File: src/rtl/seg7_pkg.sv
// Shared constants for the 4-digit common-anode 7-segment scan driver:
// active-low glyphs (dp bit held off), anode idle pattern and scan states.
package seg7_pkg;

  // Glyphs are active low, bit order {dp, g, f, e, d, c, b, a}; dp kept off here.
  localparam logic [7:0] SEG_0   = 8'hC0;
  localparam logic [7:0] SEG_1   = 8'hF9;
  localparam logic [7:0] SEG_2   = 8'hA4;
  localparam logic [7:0] SEG_3   = 8'hB0;
  localparam logic [7:0] SEG_4   = 8'h99;
  localparam logic [7:0] SEG_5   = 8'h92;
  localparam logic [7:0] SEG_6   = 8'h82;
  localparam logic [7:0] SEG_7   = 8'hF8;
  localparam logic [7:0] SEG_8   = 8'h80;
  localparam logic [7:0] SEG_9   = 8'h90;
  localparam logic [7:0] SEG_A   = 8'h88;
  localparam logic [7:0] SEG_B   = 8'h83;
  localparam logic [7:0] SEG_C   = 8'hC6;
  localparam logic [7:0] SEG_D   = 8'hA1;
  localparam logic [7:0] SEG_E   = 8'h86;
  localparam logic [7:0] SEG_F   = 8'h8E;
  localparam logic [7:0] SEG_OFF = 8'hFF;

  // All anodes released (active-low drive).
  localparam logic [3:0] AN_OFF = 4'b1111;

  // Each digit slot is a short dark gap followed by the lit interval.
  typedef enum logic {
    ST_BLANK = 1'b0,
    ST_ON    = 1'b1
  } scan_state_t;

endpackage

File: src/rtl/seg7_hex_decode.sv
// Combinational hex digit to active-low 7-segment glyph (segments g..a only).
module seg7_hex_decode (
  input  logic [3:0] i_val,
  output logic [6:0] o_glyph
);

  import seg7_pkg::*;

  // Glyph lookup; the decimal point is merged by the caller.
  always_comb begin
    o_glyph = SEG_OFF[6:0];
    case (i_val)
      4'h0:    o_glyph = SEG_0[6:0];
      4'h1:    o_glyph = SEG_1[6:0];
      4'h2:    o_glyph = SEG_2[6:0];
      4'h3:    o_glyph = SEG_3[6:0];
      4'h4:    o_glyph = SEG_4[6:0];
      4'h5:    o_glyph = SEG_5[6:0];
      4'h6:    o_glyph = SEG_6[6:0];
      4'h7:    o_glyph = SEG_7[6:0];
      4'h8:    o_glyph = SEG_8[6:0];
      4'h9:    o_glyph = SEG_9[6:0];
      4'hA:    o_glyph = SEG_A[6:0];
      4'hB:    o_glyph = SEG_B[6:0];
      4'hC:    o_glyph = SEG_C[6:0];
      4'hD:    o_glyph = SEG_D[6:0];
      4'hE:    o_glyph = SEG_E[6:0];
      4'hF:    o_glyph = SEG_F[6:0];
      default: o_glyph = SEG_OFF[6:0];
    endcase
  end

endmodule

File: src/rtl/seg7_scan_mux.sv
// Time-multiplexed driver for a 4-digit common-anode 7-segment display.
// New digit data is staged in a pending register and only copied into the
// displayed register at a frame boundary, so a frame never mixes old and new
// values. Each slot starts with a dark gap to hide anode/segment ghosting.
module seg7_scan_mux #(
  parameter int DIGIT_CYCLES = 20000,
  parameter int BLANK_CYCLES = 1000
) (
  input  logic        clk,
  input  logic        rst,
  input  logic        enable,
  input  logic        load,
  input  logic [15:0] digits,
  input  logic [3:0]  dp_in,
  input  logic [3:0]  en_in,
  input  logic        lz_sup,
  output logic [3:0]  an,
  output logic [7:0]  seg,
  output logic        frame_done,
  output logic        upd_ack
);

  import seg7_pkg::*;

  localparam int CW = (DIGIT_CYCLES > 1) ? $clog2(DIGIT_CYCLES) : 1;
  localparam logic [CW-1:0] CNT_LAST  = CW'(DIGIT_CYCLES - 1);
  localparam logic [CW-1:0] CNT_BLANK = CW'(BLANK_CYCLES);

  scan_state_t   r_state, w_state_next;
  logic [CW-1:0] r_cnt, w_cnt_next;
  logic [1:0]    r_idx, w_idx_next;

  logic [15:0]   r_pend_digits, r_disp_digits;
  logic [3:0]    r_pend_dp, r_pend_en, r_disp_dp, r_disp_en;
  logic          r_pend_lz, r_disp_lz, r_pend_vld;

  logic [3:0]    r_an;
  logic [7:0]    r_seg;
  logic          r_frame_done, r_upd_ack;

  logic          w_wrap, w_commit;
  logic [3:0]    w_zod, w_sup;
  logic [3:0]    w_cur_val;
  logic [6:0]    w_glyph;
  logic [3:0]    w_an_next;
  logic [7:0]    w_seg_next;

  // The frame ends on the last lit cycle of digit3; pending data is committed
  // there, or straight away while scanning is disabled.
  assign w_wrap   = enable && (r_state == ST_ON) && (r_cnt == CNT_LAST) && (r_idx == 2'd3);
  assign w_commit = r_pend_vld && (w_wrap || !enable);

  // Scan position registers.
  always_ff @(posedge clk) begin
    if (rst) begin
      r_state <= ST_BLANK;
      r_cnt   <= '0;
      r_idx   <= 2'd0;
    end else begin
      r_state <= w_state_next;
      r_cnt   <= w_cnt_next;
      r_idx   <= w_idx_next;
    end
  end

  // Slot counter, digit index and BLANK/ON sequencing; disable parks at digit0 BLANK.
  always_comb begin
    w_cnt_next   = r_cnt;
    w_idx_next   = r_idx;
    w_state_next = r_state;
    if (!enable) begin
      w_cnt_next   = '0;
      w_idx_next   = 2'd0;
      w_state_next = ST_BLANK;
    end else begin
      if (r_cnt == CNT_LAST) begin
        w_cnt_next = '0;
        w_idx_next = r_idx + 2'd1;
      end else begin
        w_cnt_next = r_cnt + 1'b1;
      end
      case (r_state)
        ST_BLANK: if (w_cnt_next >= CNT_BLANK) w_state_next = ST_ON;
        ST_ON:    if ((r_cnt == CNT_LAST) && (CNT_BLANK != '0)) w_state_next = ST_BLANK;
        default:  w_state_next = ST_BLANK;
      endcase
    end
  end

  // Pending/display registers: a load landing on a commit cycle stays pending.
  always_ff @(posedge clk) begin
    if (rst) begin
      r_pend_vld    <= 1'b0;
      r_pend_digits <= '0;
      r_pend_dp     <= '0;
      r_pend_en     <= '0;
      r_pend_lz     <= 1'b0;
      r_disp_digits <= '0;
      r_disp_dp     <= '0;
      r_disp_en     <= '0;
      r_disp_lz     <= 1'b0;
      r_upd_ack     <= 1'b0;
    end else begin
      if (w_commit) begin
        r_disp_digits <= r_pend_digits;
        r_disp_dp     <= r_pend_dp;
        r_disp_en     <= r_pend_en;
        r_disp_lz     <= r_pend_lz;
      end
      if (load) begin
        r_pend_digits <= digits;
        r_pend_dp     <= dp_in;
        r_pend_en     <= en_in;
        r_pend_lz     <= lz_sup;
        r_pend_vld    <= 1'b1;
      end else if (w_commit) begin
        r_pend_vld    <= 1'b0;
      end
      r_upd_ack <= w_commit;
    end
  end

  // Leading-zero suppression: a zero digit goes dark when every digit to its
  // left is zero or disabled. Digit0 always shows.
  for (genvar gi = 0; gi < 4; gi++) begin : g_digit
    assign w_zod[gi] = (r_disp_digits[gi*4 +: 4] == 4'd0) || !r_disp_en[gi];
    if (gi == 0) begin : g_lsd
      assign w_sup[gi] = 1'b0;
    end else begin : g_hi
      localparam logic [3:0] HI_MASK = 4'(4'hF << (gi + 1));
      assign w_sup[gi] = r_disp_lz && (r_disp_digits[gi*4 +: 4] == 4'd0) &&
                         (&(w_zod | ~HI_MASK));
    end
  end

  assign w_cur_val = r_disp_digits[{r_idx, 2'b00} +: 4];

  seg7_hex_decode u_dec (
    .i_val   (w_cur_val),
    .o_glyph (w_glyph)
  );

  // Next anode/segment pattern; dark digits keep their anode so brightness is even.
  always_comb begin
    w_an_next  = AN_OFF;
    w_seg_next = SEG_OFF;
    if (enable && (r_state == ST_ON)) begin
      w_an_next = ~(4'b0001 << r_idx);
      if (!r_disp_en[r_idx]) begin
        w_seg_next = SEG_OFF;
      end else if (w_sup[r_idx]) begin
        w_seg_next = {~r_disp_dp[r_idx], 7'h7F};
      end else begin
        w_seg_next = {~r_disp_dp[r_idx], w_glyph};
      end
    end
  end

  // Registered display outputs and frame pulse.
  always_ff @(posedge clk) begin
    if (rst) begin
      r_an         <= AN_OFF;
      r_seg        <= SEG_OFF;
      r_frame_done <= 1'b0;
    end else begin
      r_an         <= w_an_next;
      r_seg        <= w_seg_next;
      r_frame_done <= w_wrap;
    end
  end

  assign an         = r_an;
  assign seg        = r_seg;
  assign frame_done = r_frame_done;
  assign upd_ack    = r_upd_ack;

endmodule

File: config.mk
export PLATFORM = asap7
export DESIGN_NAME = seg7_scan_mux
export DESIGN_NICKNAME = d
export VERILOG_FILES = /design/src/rtl/seg7_pkg.sv /design/src/rtl/seg7_hex_decode.sv /design/src/rtl/seg7_scan_mux.sv
export SDC_FILE = /design/constraint.sdc
export NUM_CORES = 1
export LEC_CHECK = 0
export BUFFER_PORTS_ARGS = -buffer_cell BUFx2_ASAP7_75t_R
export CAP_MARGIN = 30
export CORE_ASPECT_RATIO = 2
export CORE_UTILIZATION = 50
export CORNER = TC
export DETAILED_ROUTE_END_ITERATION = 6
export PLACE_DENSITY = 0.71
export REMOVE_ABC_BUFFERS = 1
export SLEW_MARGIN = 40
export SYNTH_ARGS = -nofsm -noshare
export SYNTH_HDL_FRONTEND = slang
export SYNTH_SLANG_ARGS = --single-unit
File: constraint.sdc
# times in ps, capacitances in fF
create_clock -name clk -period 640 [get_ports clk]
set_input_delay 192 -clock clk [delete_from_list [all_inputs] [get_ports clk]]
set_output_delay 192 -clock clk [all_outputs]
set_load 1 [all_outputs]
# Yosys cells after proc, flatten, opt, wreduce, memory -nomap -nowiden
# Memory sizes are Yosys's and may differ from the RTL's. A register that Yosys moved wholly into a read port is not among the register bits.
# Index checks and enable logic that the tools add are counted.
# Widths: inputs -> output; s select.
[totals] regBits=76 latch_bits=0 mem_bits_rw=0 mem_bits_ro=112 elab_cells=68 n_memories=1
[op_classes] n_addsub=2 n_mul=0 n_div=0 n_lt_le_gt_ge=2 n_eq_ne=2 n_shift=2 muxes=13 bitwise=6 reduce_logical=24
[mem_list] name="(name not given)" words=16 word_bits=7 read_ports=1 rd_ports_with_merged_regs=1 write_ports=0 line="seg7_hex_decode.sv:12" rtl="case (i_val)"
[op_table] operator="$mux 15" n=2
[op_table] operator="$shiftx 16x5->4" n=1
[op_table] operator="$add 15x1->15 const B" n=1
[op_table] operator="$eq 15x15->1 const B" n=1
[op_table] operator="$ge 15x10->1 const B" n=1
[op_table] operator="$logic_not 4->1" n=3
[op_table] operator="$logic_and 1x1->1" n=9
[op_table] operator="$mux 1" n=7
[op_table] operator="$bmux 1 s2" n=3
[op_table] operator="$not 1->1" n=5
[op_table] operator="$not 4->4" n=1
[op_table] operator="$reduce_or 2->1" n=2
[op_table] operator="$reduce_or 4->1" n=1
[op_table] operator="$shl 1x2->4 const A" n=1
[op_table] operator="$logic_not 1->1" n=3
[op_table] operator="$logic_or 1x1->1" n=3
[op_table] operator="$lt 2x3->1 const B" n=1
[op_table] operator="$reduce_or 3->1" n=1
[op_table] operator="$add 2x1->2 const B" n=1
[op_table] operator="$eq 2x2->1 const B" n=1
[op_table] operator="$pmux 1 s2" n=1
[op_table] operator="$reduce_and 2->1" n=1
[op_table] operator="$reduce_bool 2->1" n=1

# Longest topological paths before layout
# Gate-level depths: netlist of run 1.
[depth] ltp_word=7 mapped_depth=7 ltp_nobuf=5

# Cells and area by module
# From an unflattened synthesis of run 1, not the netlist that was laid out.
[hier_totals] cells_unflattened=424 area_unflattened_um2=55.244
[modules_own_cells] mod="seg7_scan_mux" n_inst=1 cells_each=392 area_each_um2=52.094
[modules_own_cells] mod="seg7_hex_decode" n_inst=1 cells_each=32 area_each_um2=3.149

# Least setup slack after synthesis of run 1
# OpenSTA, ideal clock, no wires.
[synth_path] path_kind="input to register" start="in rst" end="reg r_seg[1] (netlist: seg[1])" arrival_time_ps=365.4 required_ps=632.6 setup_slack_ps=267.2 stages=6 n_path_buf=1 path_cell_list="BUFx2 -> INVx1 -> AND3x1 -> OA21x2 -> OAI21x1 -> OR5x1"
[synth_via] elab_chain_len=1
[synth_rtl] element="from (decl)" line="seg7_scan_mux.sv:10" rtl="input logic rst,"
[synth_rtl] element="$reduce_or 4->1 (no line)"
[synth_rtl] element="to (signal assigned)" line="seg7_scan_mux.sv:167" rtl="r_seg <= w_seg_next;"
[synth_rtl] element="to (decl)" line="seg7_scan_mux.sv:38" rtl="logic [7:0] r_seg;"
# No other way between the ends.
# A chain may end at the register's enable or synchronous reset.

# Final worst setup path of run 1
[layout_path] start="reg r_cnt[0]" end="reg r_disp_digits[2]"
[layout_via] elab_chain_len=5
[layout_rtl] element="from (decl)" line="seg7_scan_mux.sv:30" rtl="logic [CW-1:0] r_cnt, w_cnt_next;"
[layout_rtl] element="from (signal assigned)" line="seg7_scan_mux.sv:61" rtl="r_cnt <= w_cnt_next;"
[layout_rtl] element="$eq 15x15->1" line="seg7_scan_mux.sv:50" rtl="assign w_wrap = enable && (r_state == ST_ON) && (r_cnt == CNT_LAST) && (r_idx == 2'd3);"
[layout_rtl] element="$logic_and 1x1->1 (2 in series)" line="seg7_scan_mux.sv:50"
[layout_rtl] element="$logic_or 1x1->1" line="seg7_scan_mux.sv:51" rtl="assign w_commit = r_pend_vld && (w_wrap || !enable);"
[layout_rtl] element="$logic_and 1x1->1" line="seg7_scan_mux.sv:51"
[layout_rtl] element="to (signal assigned)" line="seg7_scan_mux.sv:105" rtl="r_disp_digits <= r_pend_digits;"
[layout_rtl] element="to (decl)" line="seg7_scan_mux.sv:33" rtl="logic [15:0] r_pend_digits, r_disp_digits;"
# No other way between the ends.

==> impl_metrics.csv, run 1 <==
group,metric,value,unit
grt,top_usage_layer,"M2",
sta,timing.final.crit_share,63.1,%
sta,rsz0062_at_grt,"no",
layout,syn2layout_area_growth,12.5,%
routing,vias,3438,
sta,worst_slack,236,ps
critical_path,r2r_end,"r_disp_digits[2]",
grt,grt_pass1_wl,1500,um
hold_path,hold_start,"r_disp_dp[3]",
sta,finClkSkew,4.57,ps
clocking,cts.reportedPaths.clkPinSlew,25,ps
clocking,cts_tree,"done",
logic_synthesis,syn_area_per_cell,0.144,um2
critical_path,crit_type,"flip-flop to flip-flop",
layout,drive_gt1_share,39.8,%
logic_synthesis,yosysSeqAreaShare,43.3,%
power_and_ir_drop,total_power,0.297,mW
sta,slew_viol_final,0,
layout,diodes,0,
clocking,clockBufferDepth,2,
critical_path,r2r_cells,5,
floorplanning,row_count,55,
critical_path,cp-start-kind,"flip-flop",
layout,nFillCells,551,
floorplanning,die_y,16.9,um
sta,setup_tns,0,ps
grt,globalRoutem3Util,14.6,%
logic_synthesis,yosysWarnings,1,
routing,viasPerCell,6.43,
clocking,clkSinkCount,83,
clocking,clk_latency,64,ps
power_and_ir_drop,max-vdd-ir-drop,0.00127,V
grt,overflow,0,
sta,final_hold_viol_count,0,
sta,slew_headroom,45.4,%
critical_path,reg2reg_slack,236,ps
logic_synthesis,ys_ff_latch,83,
grt,grt_max_degree,27,
routing,drt-initial-drc-count,73,
grt,gr-usage-m4,2.61,%
routing,wl_per_cell,1.61,um
critical_path,r2r_start,"r_cnt[0]",
routing,drt-m2-wl,341,um
placed_design,io_buffer_count,42,
routing,remaining_drc_errors,0,
placed_design,dpl.hpwl,643,um
floorplanning,chipWidth,9.47,um
placed_design,pre_cts_ws,244,ps
clocking,numCtsBuffers,9,
clocking,postCtsHoldBufs,0,
status,status,"complete, no violations",
logic_synthesis,synth_area,55.8,um2
grt,grt.total_usage,7.06,%
routing,postRouteAntennaNets,0,
power_and_ir_drop,power_leakage,53.3,nW
power_and_ir_drop,powerDensity,4730,mW/mm2
floorplanning,core,110,um2
floorplanning,initial_utilization,50.8,%
critical_path,path_cells,"OR5x1, OR5x2, NOR3x2, NOR2x2, AOI211x1",
critical_path,endpoint,"r_disp_digits[2]",
floorplanning,io_pins,43,
layout,fin_area,62.8,um2
critical_path,cpPeakStageDelay,82,ps
logic_synthesis,synth.distinct_cells,30,
clocking,cts_setup_buffers,0,
critical_path,crit_slowest_cell,"NOR2x2",
sta,fin_crit,404,ps
grt,gr-usage-m2,14.7,%
job,maxCapViolCount,0,
hold_path,hp-class,"flip-flop to flip-flop",
routing,dr_wl_m4,56,um
grt,first_global_vias,3412,
clocking,cts_max_level,3,
routing,m3_length,437,um
sta,worst_pin_slew,175,ps
sta,setup_viol_count_final,0,
critical_path,cp-end-kind,"flip-flop",
placed_design,gp_congestion,0.562,
clocking,cts_resized,0,
sta,fmax,2470,MHz
critical_path,crit_path_start,"r_cnt[0]",
critical_path,required,688,ps
layout,nNetsFinal,450,
placed_design,dpl-instance-area,61.0,um2
routing,wl,860,um
critical_path,cp.arrival,453,ps
logic_synthesis,syn_inst,387,
floorplanning,design.die.area,160,um2
routing,first_pass_iters,4,
clocking,root_buffer,"BUFx4",
critical_path,crit_fanout,26,
worst min-delay path by stage:
stage                            end  slack (ps)  cells past startpoint
floorplan           r_disp_digits[0]          54                      1
global placement           r_disp_lz          58                      1
detailed placement         r_disp_lz          58                      1
CTS                        r_disp_lz          59                      1
global route            r_disp_en[0]          62                      1
finish                  r_disp_dp[3]          59                      1
stage by stage:
stage | std cells | utilization [%] | hold slack [ps]
2_1_floorplan | 363 | - | 54.4
3_3_place_gp | 518 | 55.0 | 58.3
3_5_place_dp | 520 | 55.5 | 58.4
4_1_cts | 535 | 57.2 | 58.6
5_1_grt | 535 | 57.2 | 61.6
6_report | 535 | 57.2 | 58.6
report_power, final:
part / total, mW / internal (mW) / switching [mW]
clock: 0.101 / 0.0493 / 0.0516
sequential: 0.165 / 0.160 / 0.00538
combinational: 0.0308 / 0.0162 / 0.0146
cells in the mapped netlist (all sizes together):
cell type	n	area, um2
DFFHQN	83	24.2
NAND2	45	3.94
OA211	34	3.97
INV	30	1.31
AOI211	29	5.07
OA21	27	2.76
AND3	24	2.10
BUF	24	1.91
AND2	20	1.75
OR3	10	0.875
OR4	9	0.919
AND4	7	0.714
OAI21	7	0.816
OR2	7	0.612
AO211	6	1.40
NOR2	6	0.583
XOR2	4	0.642
AO221	3	0.437
OR5	3	0.365
XNOR2	3	0.481
AO21	1	0.0875
AO32	1	0.117
AOI22	1	0.146
MAJ	1	0.131
NOR3	1	0.292
OA31	1	0.219
final cells by class:
class                           instances  area [um2]  share of cell area [%]
Timing Repair Buffer                   47        3.82                    6.08
Clock buffer                           13        1.65                    2.62
Inverter                               30        1.33                    2.11
Tap cell                              110        3.21                    5.11
Clock inverter                          2       0.175                   0.279
Sequential cell                        83        24.2                    38.5
Multi-Input combinational cell        250        28.4                    45.3
worst max-delay path, delay by kind of cell (launching register included):
kind	cells	cell delay (ps)
simple gates	4	281
compound gates	1	24
flops	1	71
cell families after synthesis:
group	after synthesis	synth area share, %
XOR/XNOR	7	2.01
buffers and inverters	54	5.77
flip-flops	83	43.3
AO/OA/AOI/OAI	110	26.9
adder cells (fa/ha/maj)	1	0.235
AND/OR/NAND/NOR	132	21.7
cell usage in the layout, fill, tap and decap left out, types with 4 or more instances in the layout:
cell type and n:
AND2x2 20, AND3x1 24, AND4x1 7, AO211x2 6
AOI211x1 29, BUFx2 42, BUFx4 9, DFFHQNx1 83
INVx1 29, NAND2x1 45, NOR2x1 5, OA211x2 34
OA21x2 27, OAI21x1 7, OR2x2 7, OR3x1 10
OR4x1 9, XOR2x2 4
routing by layer:
layer	up-vias	part of all wire [%]
M2	1836	40
M7	-	0
M5	0	2.8
M1	1442	-
M3	137	51
M4	23	6.5
M6	0	0
state kept, by name, summed over array words and instances, names as in the netlist:
register       count
an                 4
r_disp_en          4
r_pend_en          4
r_disp_lz          1
r_state            1
upd_ack            1
seg                8
r_pend_dp          4
r_pend_digits     16
r_pend_vld         1
r_idx              2
r_disp_digits     16
frame_done         1
r_pend_lz          1
r_disp_dp          4
r_cnt             15
Power figures use the tool's default switching activity.
==> inputs of run 2 (changes only) <==
- PLACE_DENSITY: 0.71 -> 0.74
- clock period: 640 -> 335 ps (I/O delays scaled with it)
==> run 2 against run 1 <==
Cell count up 1.7%. Wire length up 3.3%. Via count up 1.0%. First-iteration DRC count down 18%. Largest power group unchanged. Sequential power up 92%. Die area unchanged. Total power up 89%. Sequential cell count unchanged. Combinational power up 95%. Critical endpoint is now r_disp_digits[8].
==> impl_metrics.csv, run 2 (same netlist as run 1, synthesis figures left out) <==
group,metric,value,unit
power_and_ir_drop,internal-power,0.424,mW
power_and_ir_drop,switchingPower,0.139,mW
job,maxCapViolCount,0,
power_and_ir_drop,power_leakage,54.6,nW
critical_path,cp-start-kind,"flip-flop",
placed_design,dpl.hpwl,627,um
sta,setup_viol_count_final,0,
power_and_ir_drop,powerDensity,8890,mW/mm2
floorplanning,design.die.area,160,um2
power_and_ir_drop,max-vdd-ir-drop,0.00202,V
critical_path,crit_type,"flip-flop to flip-flop",
floorplanning,die_y,16.9,um
critical_path,required,392,ps
routing,postRouteAntennaNets,0,
hold_path,hp-class,"input port to flip-flop",
clocking,root_buffer,"BUFx4",
routing,dr_wl_m4,62,um
layout,instances_no_fill,544,
layout,mostFrequentLayoutCell,"DFFHQNx1",
critical_path,crit_fanout,25,
sta,worst_pin_slew,111,ps
critical_path,cp.arrival,380,ps
layout,largestRegisters,"r_disp_digits x16, r_pend_digits x16, r_cnt x15",
critical_path,reg2reg_slack,12,ps
placed_design,gp_congestion,0.556,
sta,slew_viol_final,0,
layout,drive_gt1_share,41.0,%
sta,fin_crit,323,ps
clocking,numCtsBuffers,9,
power_and_ir_drop,power.share.clock,33.3,%
clocking,cts_max_level,3,
clocking,cts_resized,0,
routing,viasPerCell,6.39,
placed_design,io_buffer_count,42,
critical_path,cp-end-kind,"flip-flop",
routing,wl,888,um
power_and_ir_drop,power_frac_seq,56.0,%
clocking,clk_latency,65,ps
clocking,clkSinkCount,83,
sta,finClkSkew,5.19,ps
routing,first_pass_iters,4,
routing,drt-m2-wl,351,um
grt,grt_pass1_wl,1480,um
grt,overflow,0,
sta,rsz0062_at_grt,"no",
floorplanning,io_pins,43,
layout,syn2layout_area_growth,13.5,%
floorplanning,core,110,um2
power_and_ir_drop,combPwrFrac,10.7,%
sta,whs,56.6,ps
sta,worst_slack,12.1,ps
floorplanning,chipWidth,9.47,um
grt,grt_max_degree,30,
sta,setup_tns,0,ps
sta,fmax,3100,MHz
clocking,cts.reportedPaths.clkPinSlew,27,ps
power_and_ir_drop,switching_share,24.6,%
routing,vias,3474,
clocking,cts_setup_buffers,0,
grt,grt.total_usage,7.16,%
layout,layout_common_cells,"DFFHQNx1 (83), NAND2x1 (45), BUFx2 (42), OA211x2 (34)",
sta,slew_headroom,65.4,%
placed_design,placed_cells,529,
clocking,cts_tree,"done",
floorplanning,row_count,55,
routing,drt-initial-drc-count,60,
clocking,postCtsHoldBufs,0,
clocking,clockBufferDepth,2,
routing,wl_per_cell,1.63,um
placed_design,pre_cts_ws,21.0,ps
layout,nNetsFinal,459,
floorplanning,initial_utilization,50.8,%
sta,timing.final.crit_share,96.4,%
sta,final_hold_viol_count,0,
grt,first_global_vias,3347,
routing,m3_length,445,um
routing,remaining_drc_errors,0,
status,status,"complete, no violations",
layout,diodes,0,
run 2: cell types whose count changed in the layout (fill, tap and decap cells not counted), sizes merged:
cell and delta:
BUF +9
run 2: power groups by stage:
stage          logic [mW]  registers (mW)  clock network [mW]
4_1_cts            0.0602           0.316               0.189
2_1_floorplan      0.0450           0.327                   0
3_5_place_dp       0.0601           0.328                   0
3_3_place_gp       0.0593           0.328                   0
6_report           0.0600           0.316               0.188
5_1_grt            0.0635           0.317               0.197
run 2: final timing paths:
check,start,to,cells past startpoint
worst max-delay path,r_cnt[3],r_disp_digits[8],6
worst max register to register,r_cnt[3],r_disp_digits[8],6
worst min register to register,r_disp_digits[2],r_disp_digits[2],1
worst min-delay path,load,r_pend_vld,2
run 2: worst max-delay path: stages (launching register included):
cell      delay [ps]
DFFHQNx1          65
OR5x1             62
OR5x2             72
NOR3x2            21
BUFx3             41
OA21x2            35
AOI211x1          11
run 2: final cells by class:
| cell class | count | area, um2 |
|---|---|---|
| clock buffer | 13 | 1.56 |
| fill | 603 | 46.5 |
| sequential | 83 | 24.2 |
| clock inverter | 2 | 0.190 |
| multi-input combinational | 250 | 28.4 |
| inverter | 30 | 1.33 |
| timing repair buffer | 56 | 4.46 |
| tap | 110 | 3.21 |
run 2: metal layers:
metal	track usage, %	part of all wire [%]
M7	0	0
M6	0	0
M5	2.62	3.3
M4	2.94	7.0
M3	14.7	50
M2	14.7	40
run 2: metrics by stage:
stage | power [mW] | utilization [%] | cell area [um2]
after CTS | 0.564 | 57.7 | 63.4
final | 0.563 | 57.7 | 63.4
after global routing | 0.577 | 57.7 | 63.4
after detailed placement | 0.388 | 56.1 | 61.6
after global placement | 0.387 | 56.1 | 61.6
after floorplan | 0.372 | - | 53.9
==> inputs of run 3 (changes only) <==
- SETUP_SLACK_MARGIN: not set -> 30.0
==> run 3 against run 2 <==
Worst hold slack improved by 1.0 ps. Count of clock-buffer cells in the layout did not move. Via count rose by 1.3%. Die area did not move. Maximum frequency rose by 7.9%. Core utilization rose by 0.76 points. Wire length rose by 0.90%. Clock skew fell by 0.93 ps. Sequential share of layout area fell by 0.49 points. Sequential cell count did not move. Global-route usage rose by 0.054 points. Total power rose by 0.14%.
==> impl_metrics.csv, run 3 (same netlist as run 1, synthesis figures left out) <==
group,metric,value,unit
status,status,"complete, no violations",
routing,wl,896,um
routing,wl_per_cell,1.62,um
sta,setup_viol_count_final,0,
sta,timing.final.crit_share,89.3,%
layout,largestRegisters,"r_disp_digits x16, r_pend_digits x16, r_cnt x15",
sta,fin_crit,299,ps
layout,syn2layout_area_growth,15.0,%
clocking,cts_tree,"done",
power_and_ir_drop,internal-power,0.425,mW
hold_path,hp-class,"flip-flop to flip-flop",
floorplanning,die_y,16.9,um
placed_design,gp_congestion,0.556,
layout,mostFrequentLayoutCell,"DFFHQNx1",
clocking,cts.reportedPaths.clkPinSlew,25,ps
power_and_ir_drop,switchingPower,0.139,mW
critical_path,cp-end-kind,"flip-flop",
routing,drt-initial-drc-count,63,
power_and_ir_drop,power.share.clock,33.2,%
floorplanning,core,110,um2
power_and_ir_drop,switching_share,24.6,%
placed_design,dpl-instance-area,61.6,um2
clocking,cts_max_level,3,
layout,diodes,0,
sta,worst_pin_slew,106,ps
grt,grt.total_usage,7.21,%
floorplanning,chipWidth,9.47,um
routing,first_pass_iters,3,
critical_path,cp.arrival,348,ps
sta,slew_headroom,66.9,%
critical_path,crit_type,"flip-flop to flip-flop",
floorplanning,row_count,55,
sta,rsz0062_at_grt,"yes",
power_and_ir_drop,combPwrFrac,10.9,%
routing,remaining_drc_errors,0,
placed_design,dpl.hpwl,627,um
layout,nFillCells,606,
sta,finClkSkew,4.27,ps
sta,slew_viol_final,0,
power_and_ir_drop,power_frac_seq,56.0,%
routing,viasPerCell,6.38,
critical_path,crit_fanout,7,
sta,fmax,3340,MHz
clocking,root_buffer,"BUFx4",
grt,grt_max_degree,30,
placed_design,io_buffer_count,42,
clocking,postCtsHoldBufs,0,
power_and_ir_drop,powerDensity,8780,mW/mm2
floorplanning,design.die.area,160,um2
clocking,clk_latency,64,ps
job,maxCapViolCount,0,
critical_path,cp-start-kind,"flip-flop",
sta,final_hold_viol_count,0,
layout,nNetsFinal,467,
clocking,clockBufferDepth,2,
critical_path,required,383,ps
floorplanning,io_pins,43,
layout,fin_area,64.2,um2
routing,vias,3520,
clocking,numCtsBuffers,9,
layout,drive_gt1_share,42.3,%
power_and_ir_drop,power_leakage,56.4,nW
grt,overflow,0,
clocking,clkSinkCount,83,
layout,utilization,58.4,%
floorplanning,initial_utilization,50.8,%
routing,postRouteAntennaNets,0,
power_and_ir_drop,max-vdd-ir-drop,0.00202,V
layout,layout_common_cells,"DFFHQNx1 (83), NAND2x1 (45), BUFx2 (42), OA211x2 (34), AOI211x1 (29)",
grt,grt_pass1_wl,1490,um
grt,first_global_vias,3366,
run 3: changes by cell type in the layout (fill, tap and decap cells not counted):
| cell | before | now |
|---|---|---|
| BUFx3 | 11 | 16 |
| BUFx4f | 2 | 4 |
| INVx2 | 1 | 2 |
| BUFx6f | 3 | 4 |
| INVx1 | 29 | 28 |
run 3: per-stage QoR:
step           worst slack [ps]  hold slack, ps  total power [mW]  TNS, ps  instances
6_report                   35.7            57.6             0.564        0        552
3_3_place_gp               25.4            58.3             0.387        0        529
3_5_place_dp               21.0            57.8             0.388        0        529
4_1_cts                    36.1            57.7             0.564        0        547
2_1_floorplan             -28.0            54.4             0.372     -787        363
5_1_grt                    29.3            54.1             0.578        0        552
run 3: layout make-up:
type / instances / area, um2 / share of cell area [%]
flip-flops and latches: 83 / 24.2 / 37.7
repair buffers: 64 / 5.28 / 8.22
clock buffers: 13 / 1.56 / 2.43
inverters: 30 / 1.34 / 2.09
well taps: 110 / 3.21 / 5.00
multi-input cells: 250 / 28.4 / 44.3
clock inverters: 2 / 0.190 / 0.295
run 3: worst max-delay path, stage by stage, from the launching register on:
cell and delay [ps]:
DFFHQNx1 56, OR5x1 61, OR5x2 70, NOR3x2 22
NOR2x2 24, BUFx4f 31, AOI211x1 16
run 3: routing by layer:
layer  global-route usage [%]  vias up  wire length (um)
M4                       2.94       30                63
M6                          0        0                 0
M2                       14.8     1884               358
M3                       14.9      130               444
M5                       2.62        0                30
M1                          -     1476                 -
M7                          0        -                 0
run 3: power groups by stage:
stage / clock [mW] / sequential (mW) / combinational, mW
after floorplan: 0 / 0.327 / 0.0450
after CTS: 0.189 / 0.316 / 0.0602
after global placement: 0 / 0.328 / 0.0593
after detailed placement: 0 / 0.328 / 0.0601
final: 0.187 / 0.316 / 0.0612
after global routing: 0.197 / 0.317 / 0.0648
run 3: what timing repair did:
item / CTS / global route
cloned: 0 / 1
setup buffers: 3 / 4
resized for setup: 1 / 5
setup endpoints to repair: 27 / 18
pin swaps: 1 / 2
run 3: path summary, 6_finish.rpt:
| kind | start | endpoint | slack [ps] | depth (start not counted) |
|---|---|---|---|---|
| worst max-delay path | r_cnt[4] | r_disp_digits[3] | 36 | 6 |
| worst min-delay path | r_disp_dp[3] | r_disp_dp[3] | 58 | 1 |
| worst max register to register | r_cnt[4] | r_disp_digits[3] | 36 | 6 |
| worst min register to register | r_disp_dp[3] | r_disp_dp[3] | 58 | 1 |
